<file path="src/rtl/pipe_hazard_ctrl.sv">
// pipe_hazard_ctrl
//   Pipeline sequencing controller for the 5-stage RISC-V core. Resolves
//   data-memory busy, EX redirect (taken branch/jump) and ID load-use hazards,
//   and keeps saturating stall/flush statistics.
//
// Parameters
//   FETCH_LAT : extra cycles IF/ID flush stays asserted after a redirect (0..7)
//   CNT_W     : width of the statistics counters
//
// Ports
//   clk, rst                : clock (rising edge), synchronous active-high reset
//   id_rs1/id_rs2           : source register fields of the ID instruction
//   id_uses_rs1/id_uses_rs2 : ID instruction actually reads rs1/rs2
//   ex_mem_read, ex_rd      : EX instruction is a load, and its destination
//   ex_redirect             : EX resolved a taken branch or jump
//   mem_busy                : data memory not ready, whole pipe freezes
//   cnt_clear               : synchronous clear of the statistics counters
//   pc_write, ifid_write    : PC and IF/ID load enables
//   ifid_flush, idex_flush  : IF/ID loads NOP, ID/EX loads a bubble
//   pipe_hold               : freeze EX/MEM/WB
//   state                   : current FSM state (debug)
//   stall_cnt, flush_cnt    : cycles with pc_write=0, redirects applied
module pipe_hazard_ctrl #(
    parameter int unsigned FETCH_LAT = 1,
    parameter int unsigned CNT_W     = 16
) (
    input  logic             clk,
    input  logic             rst,
    input  logic [4:0]       id_rs1,
    input  logic [4:0]       id_rs2,
    input  logic             id_uses_rs1,
    input  logic             id_uses_rs2,
    input  logic             ex_mem_read,
    input  logic [4:0]       ex_rd,
    input  logic             ex_redirect,
    input  logic             mem_busy,
    input  logic             cnt_clear,
    output logic             pc_write,
    output logic             ifid_write,
    output logic             ifid_flush,
    output logic             idex_flush,
    output logic             pipe_hold,
    output logic [1:0]       state,
    output logic [CNT_W-1:0] stall_cnt,
    output logic [CNT_W-1:0] flush_cnt
);

    typedef enum logic [1:0] {
        RUN   = 2'd0,
        STALL = 2'd1,
        WAIT  = 2'd2,
        FLUSH = 2'd3
    } state_t;

    state_t           state_q, state_d;
    logic             redirect_pend_q, redirect_pend_d;
    logic [2:0]       flush_left_q, flush_left_d;
    logic [CNT_W-1:0] stall_cnt_q, stall_cnt_d;
    logic [CNT_W-1:0] flush_cnt_q, flush_cnt_d;

    logic lu;
    logic rd_req;
    logic flush_inc;

    // A load into x0 never produces a value, so it cannot create a hazard.
    assign lu = ex_mem_read && (ex_rd != 5'd0) &&
                ((id_uses_rs1 && (id_rs1 == ex_rd)) ||
                 (id_uses_rs2 && (id_rs2 == ex_rd)));

    assign rd_req = ex_redirect || redirect_pend_q;

    always_comb begin
        pc_write        = 1'b1;
        ifid_write      = 1'b1;
        ifid_flush      = 1'b0;
        idex_flush      = 1'b0;
        pipe_hold       = 1'b0;
        state_d         = RUN;
        redirect_pend_d = redirect_pend_q;
        flush_left_d    = flush_left_q;
        flush_inc       = 1'b0;

        if (rst) begin
            pc_write   = 1'b0;
            ifid_write = 1'b0;
            ifid_flush = 1'b1;
            idex_flush = 1'b1;
        end else if (mem_busy) begin
            pc_write   = 1'b0;
            ifid_write = 1'b0;
            pipe_hold  = 1'b1;
            if (ex_redirect) begin
                redirect_pend_d = 1'b1;
            end
            state_d = WAIT;
        end else if (rd_req) begin
            // Any load-use seen this cycle belongs to the flushed ID slot.
            ifid_flush      = 1'b1;
            idex_flush      = 1'b1;
            redirect_pend_d = 1'b0;
            flush_inc       = 1'b1;
            flush_left_d    = 3'(FETCH_LAT);
            state_d         = (FETCH_LAT > 0) ? FLUSH : RUN;
        end else if (flush_left_q != 3'd0) begin
            // Keyed on flush_left rather than state so that a flush window
            // interrupted by mem_busy resumes once WAIT is left.
            ifid_flush   = 1'b1;
            flush_left_d = flush_left_q - 3'd1;
            state_d      = (flush_left_q == 3'd1) ? RUN : FLUSH;
        end else if (lu) begin
            pc_write   = 1'b0;
            ifid_write = 1'b0;
            idex_flush = 1'b1;
            state_d    = STALL;
        end
    end

    always_comb begin
        stall_cnt_d = stall_cnt_q;
        flush_cnt_d = flush_cnt_q;
        if (cnt_clear) begin
            stall_cnt_d = '0;
            flush_cnt_d = '0;
        end else begin
            if (!pc_write && (stall_cnt_q != '1)) begin
                stall_cnt_d = stall_cnt_q + CNT_W'(1);
            end
            if (flush_inc && (flush_cnt_q != '1)) begin
                flush_cnt_d = flush_cnt_q + CNT_W'(1);
            end
        end
    end

    always_ff @(posedge clk) begin
        if (rst) begin
            state_q         <= RUN;
            redirect_pend_q <= 1'b0;
            flush_left_q    <= 3'd0;
            stall_cnt_q     <= '0;
            flush_cnt_q     <= '0;
        end else begin
            state_q         <= state_d;
            redirect_pend_q <= redirect_pend_d;
            flush_left_q    <= flush_left_d;
            stall_cnt_q     <= stall_cnt_d;
            flush_cnt_q     <= flush_cnt_d;
        end
    end

    assign state     = state_q;
    assign stall_cnt = stall_cnt_q;
    assign flush_cnt = flush_cnt_q;

endmodule

</file>
<file path="config.mk">
export PLATFORM = ihp-sg13g2
export DESIGN_NAME = pipe_hazard_ctrl
export DESIGN_NICKNAME = d
export VERILOG_FILES = /design/src/rtl/pipe_hazard_ctrl.sv
export SDC_FILE = /design/constraint.sdc
export NUM_CORES = 1
export LEC_CHECK = 0
export BUFFER_PORTS_ARGS = -buffer_cell sg13g2_buf_2
export CAP_MARGIN = 20
export CORE_MARGIN = 35
export CORE_UTILIZATION = 48
export CTS_CLUSTER_DIAMETER = 100
export DETAILED_ROUTE_END_ITERATION = 12
export PLACE_DENSITY = 0.74
export SLEW_MARGIN = 20
export SYNTH_ARGS = -nofsm -noshare
export SYNTH_HDL_FRONTEND = slang
export SYNTH_SLANG_ARGS = --single-unit
</file>
<file path="constraint.sdc">
create_clock -name clk -period 1.8 [get_ports clk]
set_clock_uncertainty 0.2 [all_clocks]
set_input_delay 0.18 -clock clk [delete_from_list [all_inputs] [get_ports clk]]
set_output_delay 0.18 -clock clk [all_outputs]
set_load 0.005 [all_outputs]
</file>
==> results of run 1 <==
-- worst register-to-register path, stage by stage (launching register included) --
cell and delay (ps):
dfrbpq_1 220, and4_1 210, and3_1 170, nand4_1 120, o21ai_1 200, buf_1 210
nand3_1 120, a21oi_1 80
-- routing by layer --
layer   global-route usage (%)  vias up
Metal5                       0        -
Metal4                       0        0
Metal3                    7.43       24
Metal2                    11.2      867
Metal1                       -     1099
-- registers in the layout, summed over array words and instances (netlist names) --
| signal | cells |
|---|---|
| flush_cnt | 16 |
| flush_left_q | 3 |
| redirect_pend_q | 1 |
| stall_cnt | 16 |
| state | 2 |
-- cells in the mapped netlist --
library cell / count
a21o_1: 12
tiehi: 1
xor2_1: 10
and4_1: 10
nor3_1: 12
and3_1: 4
nand4_1: 6
a21oi_1: 23
buf_1: 10
dfrbpq_1: 38
nor2b_1: 3
and2_1: 9
nor2_1: 34
o21ai_1: 6
nand2_1: 4
mux2_1: 1
a22oi_1: 2
nand2b_1: 2
nand3_1: 20
nor4_2: 1
a221oi_1: 1
nor4_1: 5
or2_1: 6
xnor2_1: 11
inv_1: 24
-- stage by stage --
step	power (mW)	hold slack, ps	utilization, %
after detailed placement	1.26	97.3	61.3
after CTS	1.65	110	63.7
after global placement	1.26	82.5	61.3
after global routing	1.70	138	63.9
after floorplan	1.22	68.1	-
final	1.64	105	63.9
-- placed cells by master (no fill, tap or decap), drive strengths merged --
| cell type | synthesis | layout |
|---|---|---|
| a22oi | 2 | 2 |
| nand2 | 4 | 4 |
| o21ai | 6 | 6 |
| or2 | 6 | 6 |
| nand3 | 20 | 20 |
| and2 | 9 | 9 |
| nor2b | 3 | 3 |
| buf | 10 | 87 |
| inv | 24 | 26 |
| and3 | 4 | 4 |
| nand4 | 6 | 6 |
| xor2 | 10 | 10 |
| nor4 | 6 | 6 |
| and4 | 10 | 10 |
| tiehi | 1 | 38 |
| nand2b | 2 | 2 |
| dlygate4sd3 | 0 | 3 |
| a21o | 12 | 12 |
| a21oi | 23 | 23 |
| xnor2 | 11 | 11 |
| a221oi | 1 | 1 |
| nor2 | 34 | 34 |
| dfrbpq | 38 | 38 |
| nor3 | 12 | 12 |
| mux2 | 1 | 1 |
-- final cells by class --
class / count / area share [%]
multi-input cells: 182 / 37.1
clock inverters: 2 / 0.217
repair buffers: 81 / 14.8
tie cells: 38 / 5.50
clock buffers: 9 / 2.61
inverters: 24 / 2.61
flip-flops and latches: 38 / 37.1
-- how the worst max path moves through the flow --
| stage | startpoint | to | slack [ps] |
|---|---|---|---|
| after CTS | flush_left_q[1] | ifid_write | 120 |
| after detailed placement | ex_rd[4] | stall_cnt[3] | 90 |
| after global routing | stall_cnt[2] | stall_cnt[10] | 20 |
| final | stall_cnt[2] | stall_cnt[12] | 160 |
| after floorplan | flush_cnt[2] | flush_cnt[5] | 350 |
| after global placement | ex_rd[4] | stall_cnt[3] | 150 |
-- kinds of logic after synthesis --
group | Yosys count | synth area share, %
AO/OA/AOI/OAI | 44 | 11.5
XOR/XNOR | 21 | 7.75
buffers and inverters | 34 | 5.17
flip-flops | 38 | 47.3
multiplexers | 1 | 0.461
other | 1 | 0.185
AND/OR/NAND/NOR | 116 | 27.6
-- what timing repair did --
item / CTS / global route
gates resized for setup: 0 / 0
endpoints found under the hold margin: 3 / 0
hold buffers: 3 / 0
setup buffers: 0 / 2
endpoints found under the setup margin: 0 / 3
-- where the power goes --
part           internal (mW)  switching, mW
combinational         0.0475         0.0587
clock                  0.186          0.195
sequential              1.15        0.00287
==> metrics, run 1 <==
die width=161 um; GPL Wtd Cong=0.556; share of cells above drive strength 1=19.5%; Crit path max-delay family=simple AND/OR/NAND/NOR gates; setup TNS=0 ps; yosys synthesis warning count=1; num rows=23; initial antenna violation count=0; Overflow after GRT=0; Worst Tran Pin Value=262 ps; H-tree depth=3; Sinks on Clock Net=38; Buf+Inv Stages, Crit Path=1; Design Area, Final=0.00501 sq mm; WL Metal3=3980 um; Die Area=0.0258 sq mm; Rel. slew slack=89.6%; Routed Wire Length=8700 um; Starting DRT DRC Count=80; DRC Markers=0; antenna-violating nets left=0; Synth top area share=47.3%; synth unique cells=25; cell count after synthesis=255; sequential area share after synthesis=47.3%; Crit. End Element=register; crit share post-route=91.1%; Worst Hold Class=register to register; CP max stage cell=dfrbpq_1; WP data arrival=1540 ps; Wirelength per Cell=23.3 um; crit path kind=register to register; final setup fails=0; area growth from synthesis to layout=27.5%; Hold Vio Cnt, Final=0; flop2flop setup slack=160 ps; cell taking the most area after synthesis=dfrbpq_1; worst stage delay on the critical path=220 ps; fin cells=374; fillers=448; I/O pin cnt=62; P_leak=192 nW; Critical R2R Capture=stall_cnt[12]; Reg area=0.00186 sq mm; R2R Path Start=stall_cnt[2]; tap cell count=0; CP required=1700 ps; vias in the first global route=2010; max-cap violation count=0; unrepaired setup endpoints after global routing=false; Skew-Pair Late Insertion Delay=230 ps; setup ws final=161 ps; Pre-antenna DRT Iters=4; Reg2Reg Depth=7; root buffer cell=buf_4; Metal2 WL=4510 um; nets=397; outcome=finished clean; placeable core region=0.00785 sq mm; Max clock buf depth=2; cell chain of the critical path=and4_1 > and3_1 > nand4_1 > o21ai_1 > buf_1 > nand3_1 > a21oi_1; routed via count=1990; top routing layer in use=Metal4; footprint of the multi-input gates=0.00186 sq mm; #FFs+latches synth=38; Starting Density=50.1%; PwrDens=327 mW/mm^2; Metal4 Wirelength=212 um; global-route wire length before repair=13200 um; dpl hpwl=7150 um; dpl cells=358; Peak Freq=610 MHz; global-route usage over all layers=4.57%; Period minus WS final=1640 ps; diode count=0; Port Buf Inserts=61; fin. max-slew vios=0; max-fanout violation count=0; CTS tree=built; VDD IR max=3.56 mV; Reg clk slew, reported paths=40 ps; Syn Area/Cell=15.4 sq um; hold path depth=2; Num CTS Buffers=9; WP depth=7; placed cell area=0.00481 sq mm; die height=161 um; pre-CTS WS=93.2 ps; vias per cell=5.32; top cells by area, synth=dfrbpq_1 (47%), nor2_1 (6.3%), a21oi_1 (5.3%); mapped cell area=0.00393 sq mm; largest net degree at the start of global routing=9; min-delay src=flush_left_q[2]; Worst Hold End=flush_left_q[2]; Critical Path Fanout Max=8; CP Launch Type=register
No activity file was read; power rests on OpenSTA's default activity.
==> inputs of run 2 (changes only) <==
Settings changed: SKIP_LAST_GASP set to 1.
Clock period 1.8 ns to 1.6 ns, I/O delays scaled along.
==> run 2 against run 1 <==
Non-clock buffer count up 17; first-iteration DRC count is 26% higher; setup slack got worse by 71 ps; total power rose by 12%; critical path type is now input port to register; largest power group unchanged; hold slack worse by 16 ps.
==> metrics, run 2 (synthesis results as in run 1) <==
dpl hpwl=7370 um (+3.2%); Worst Tran Pin Value=228 ps (-33.3 ps); fillers=419 (-6.5%); routed via count=2023 (+1.7%); Pre-antenna DRT Iters=4 (unchanged); Hold Slack=89.6 ps (-15.9 ps); Starting Density=50.1% (unchanged); Die Area=0.0258 sq mm (unchanged); Tot Pwr=1.84 mW (+12%); WL Metal3=3950 um (-0.83%); Routed Wire Length=9050 um (+4.0%); unrepaired setup endpoints after global routing=false; max-cap violation count=0 (unchanged); Overflow after GRT=0 (unchanged); Hold Vio Cnt, Final=0 (unchanged); Wirelength per Cell=23.1 um (-0.49%); nets=414 (+4.3%); die height=161 um (unchanged); Worst Hold Class=input port to register; CP required=1500 ps (-200 ps); vias per cell=5.17 (-2.8%); share of cells above drive strength 1=21.0% (+1.5 points); placeable core region=0.00785 sq mm (unchanged); I/O pin cnt=62 (unchanged); PwrDens=356 mW/mm^2 (+9.1%); final setup fails=0 (unchanged); area growth from synthesis to layout=31.3%; tap cell count=0 (unchanged); Period minus WS final=1510 ps; crit path kind=input port to register; DRC Markers=0 (unchanged); crit share post-route=94.4%; initial antenna violation count=0 (unchanged); Max clock buf depth=2 (unchanged); outcome=finished clean; global-route wire length before repair=13300 um (+0.55%); WP data arrival=1410 ps (-130 ps); H-tree depth=3 (unchanged); Port Buf Inserts=61 (unchanged); Reg clk slew, reported paths=40 ps (about the same); antenna-violating nets left=0 (unchanged); commonest non-fill, non-tap cell in the layout=buf_2; diode count=0 (unchanged); fin. max-slew vios=0 (unchanged); vias in the first global route=2021 (+0.55%); CP Launch Type=input port; VDD IR max=11.9 mV (+230%); GPL Wtd Cong=0.557 (+0.23%); global-route usage over all layers=4.64% (+0.064 points); Crit. End Element=register; Num CTS Buffers=9 (unchanged); Sinks on Clock Net=38 (unchanged); CTS tree=built; Skew-Pair Late Insertion Delay=220 ps (about the same); root buffer cell=buf_4; Metal2 WL=4970 um (+10%); most frequent cells in the layout=buf_2 (64), tiehi (38), nor2_1 (34), dfrbpq_1 (34), buf_1 (28); Peak Freq=662 MHz; largest net degree at the start of global routing=9 (unchanged); max-fanout violation count=0 (unchanged); Rel. slew slack=90.9% (+1.3 points); P_leak=189 nW (-1.5%); Critical Path Fanout Max=5 (-3); Starting DRT DRC Count=101 (+26%); num rows=23 (unchanged); Metal4 Wirelength=137 um (-35%); die width=161 um (unchanged)
==> run 2: metrics by stage <==
| step | util, % | setup slack (ps) | instances | instance area, sq um | TNS (ps) |
|---|---|---|---|---|---|
| global placement | 62.2 | 21.0 | 368 | 4880 | 0 |
| detailed placement | 62.2 | -65.0 | 368 | 4880 | -436 |
| finish | 65.8 | 89.4 | 391 | 5160 | 0 |
| CTS | 64.8 | 3.51 | 384 | 5090 | 0 |
| floorplan | - | 150 | 292 | 4200 | 0 |
| global route | 65.8 | 0.0482 | 391 | 5160 | 0 |
==> run 2: layout make-up <==
class | instances | area, sq um | area share (%)
clock buffers | 9 | 131 | 2.53
clock inverters | 2 | 10.9 | 0.211
multi-input cells | 182 | 1860 | 36.0
flip-flops and latches | 38 | 1870 | 36.2
repair buffers | 98 | 885 | 17.2
tie cells | 38 | 276 | 5.34
inverters | 24 | 131 | 2.53
==> run 2: final timing paths <==
| path | from | endpoint | slack, ps | cells past startpoint |
|---|---|---|---|---|
| worst min-delay path | ex_mem_read | state[0] | 90 | 6 |
| worst min register to register | flush_left_q[2] | flush_left_q[2] | 100 | 2 |
| worst max-delay path | rst | flush_cnt[9] | 90 | 9 |
| worst max register to register | flush_cnt[4] | flush_cnt[3] | 120 | 8 |
==> run 2: worst max-delay path, stage by stage <==
cell	delay, ps
dlygate4sd3_1	360
buf_2	90
nor2_1	110
nand2b_1	140
nor4_2	190
buf_2	140
nand2_1	70
xor2_1	110
nor2_1	50
==> run 2: report_power, final <==
part / internal (mW) / total, mW / switching [mW]
Sequential: 1.29 / 1.30 / 0.00321
Combinational: 0.0522 / 0.119 / 0.0666
Clock: 0.210 / 0.426 / 0.216
Total: 1.55 / 1.84 / 0.285
==> run 2: repair_timing <==
item | 4_1_cts | 5_1_grt
pin swaps | 5 | 7
endpoints found under the hold margin | 3 | 0
setup buffers | 2 | 7
hold buffers | 3 | 0
endpoints found under the setup margin | 7 | 19
resized for setup | 0 | 5
==> run 2: routing by layer <==
layer	global-route usage [%]	vias to the layer above	part of all wire, %
Metal5	0	-	0
Metal4	0	0	1.5
Metal3	7.34	29	44
Metal2	11.6	860	55
Metal1	-	1134	-
==> inputs of run 3 (changes only) <==
Settings changed: CORE_UTILIZATION 48 to 54, PLACE_DENSITY 0.74 to 0.82.
==> run 3 against run 2 <==
Clock power down 3%; highest routed layer unchanged; largest power group unchanged; register-to-register slack lost 50 ps; critical path type is now register to register; maximum frequency fell by 1.1%.
==> metrics, run 3 (synthesis results as in run 1) <==
Period minus WS final=1530 ps (+16.9 ps); max-cap violation count=0 (unchanged); diode count=0 (unchanged); largest net degree at the start of global routing=9 (unchanged); dpl hpwl=7120 um (-3.4%); CTS tree=built; tap cell count=0 (unchanged); Metal4 Wirelength=160 um (+17%); die height=155 um (-3.2%); WL Metal3=3970 um (+0.58%); vias in the first global route=2035 (+0.69%); Design Area, Final=0.00517 sq mm (+0.21%); Starting DRT DRC Count=127 (+26%); CP Launch Type=register; global-route usage over all layers=4.71% (+0.075 points); P_leak=121 nW (-36%); Rel. slew slack=90.9% (about the same); Peak Freq=655 MHz (-1.1%); min-delay src=rst; worst stage delay on the critical path=210 ps (-150 ps); initial antenna violation count=0 (unchanged); die width=155 um (-3.2%); WP data arrival=1430 ps (+20 ps); nets=415 (+0.24%); Starting Density=58.3% (+8.2 points); hold path depth=3 (-3); VDD IR max=3.03 mV (-74%); final setup fails=0 (unchanged); fin. max-slew vios=0 (unchanged); Layout Utilization=76.7% (+11 points); CP required=1510 ps (about the same); GPL Wtd Cong=0.584 (+4.8%); Port Buf Inserts=61 (unchanged); share of cells above drive strength 1=21.4% (+0.46 points); I/O pin cnt=62 (unchanged); H-tree depth=3 (unchanged); Max clock buf depth=2 (unchanged); outcome=finished clean; Routed Wire Length=8520 um (-5.9%); Wirelength per Cell=21.7 um (-6.2%); R2R Path Start=stall_cnt[5]; Num CTS Buffers=9 (unchanged); placed cell area=0.00487 sq mm (-0.15%); commonest non-fill, non-tap cell in the layout=buf_2; routed via count=2042 (+0.94%); area growth from synthesis to layout=31.6%; Critical Path Fanout Max=8 (+3); root buffer cell=buf_4; Skew-Pair Late Insertion Delay=230 ps (about the same); Crit. End Element=register; placeable core region=0.00674 sq mm (-14%); setup ws final=72.5 ps (-16.9 ps); Worst Hold Class=input port to register; max-fanout violation count=0 (unchanged); most frequent cells in the layout=buf_2 (64), tiehi (38), nor2_1 (34); Die Area=0.0241 sq mm (-6.3%); unrepaired setup endpoints after global routing=true; cell chain of the critical path=and4_1 > and3_2 > nand4_1 > o21ai_1 > buf_4 > a21o_1 > a21oi_1; beginning of the critical path=stall_cnt[5]; num rows=21 (-8.7%); pre-CTS WS=-8.71 ps (+56.3 ps); DRC Markers=0 (unchanged); PwrDens=354 mW/mm^2 (-0.65%); crit share post-route=95.5% (+1.1 points); Sinks on Clock Net=38 (unchanged); Reg clk slew, reported paths=40 ps (about the same); crit path kind=register to register; Hold Vio Cnt, Final=0 (unchanged); Reg2Reg Depth=7 (-1); global-route wire length before repair=12700 um (-4.3%); vias per cell=5.21 (+0.68%); CP max stage cell=o21ai_1; Worst Tran Pin Value=228 ps (-0.135 ps); Pre-antenna DRT Iters=4 (unchanged); Overflow after GRT=0 (unchanged); Metal2 WL=4380 um (-12%); antenna-violating nets left=0 (unchanged)
[run 3: through the flow]
stage                     power, mW  TNS (ps)  std cells  hold WS, ps
after CTS                      1.84         0        384         4.08
after detailed placement       1.42     -32.6        368         87.8
final                          1.83         0        392         3.50
after floorplan                1.37         0        292         68.1
after global placement         1.42         0        368         81.1
after global routing           1.89      -138        392         17.2
[run 3: layer usage]
metal	up-vias	global-route usage (%)	part of all wire [%]
Metal1	1143	-	-
Metal2	870	11.1	51
Metal3	29	8.03	47
Metal4	0	0	1.9
Metal5	-	0	0
[run 3: path summary, 6_finish.rpt]
check	to	slack, ps
worst max-delay path	stall_cnt[11]	70
worst min-delay path	flush_cnt[12]	3
worst max register to register	stall_cnt[11]	70
worst min register to register	flush_left_q[2]	100
[run 3: repair_timing]
action                                  in CTS  in global routing
hold buffers                                 4                  0
pin swaps                                    2                 13
endpoints found under the setup margin       5                 22
setup buffers                                1                  8
resized for setup                            0                  8
endpoints found under the hold margin        3                  0
[run 3: power by group]
part | switching [mW] | internal, mW
Sequential | 0.00316 | 1.29
Combinational | 0.0645 | 0.0554
Clock | 0.206 | 0.209
Total | 0.274 | 1.56
[run 3: cell type report]
type	count	area (sq um)
Inverter	24	131
Multi-Input combinational cell	182	1860
Sequential cell	38	1870
Fill cell	324	1570
Clock inverter	2	10.9
Tie cell	38	276
Timing Repair Buffer	99	893
Clock buffer	9	131
[run 3: critical path, delay by kind of cell (launching register included)]
family	cells	cell delay [ps]
buffers and inverters	1	180
AOI/OAI and AO/OA	3	380
and+or+nand+nor	3	450
DFF	1	200
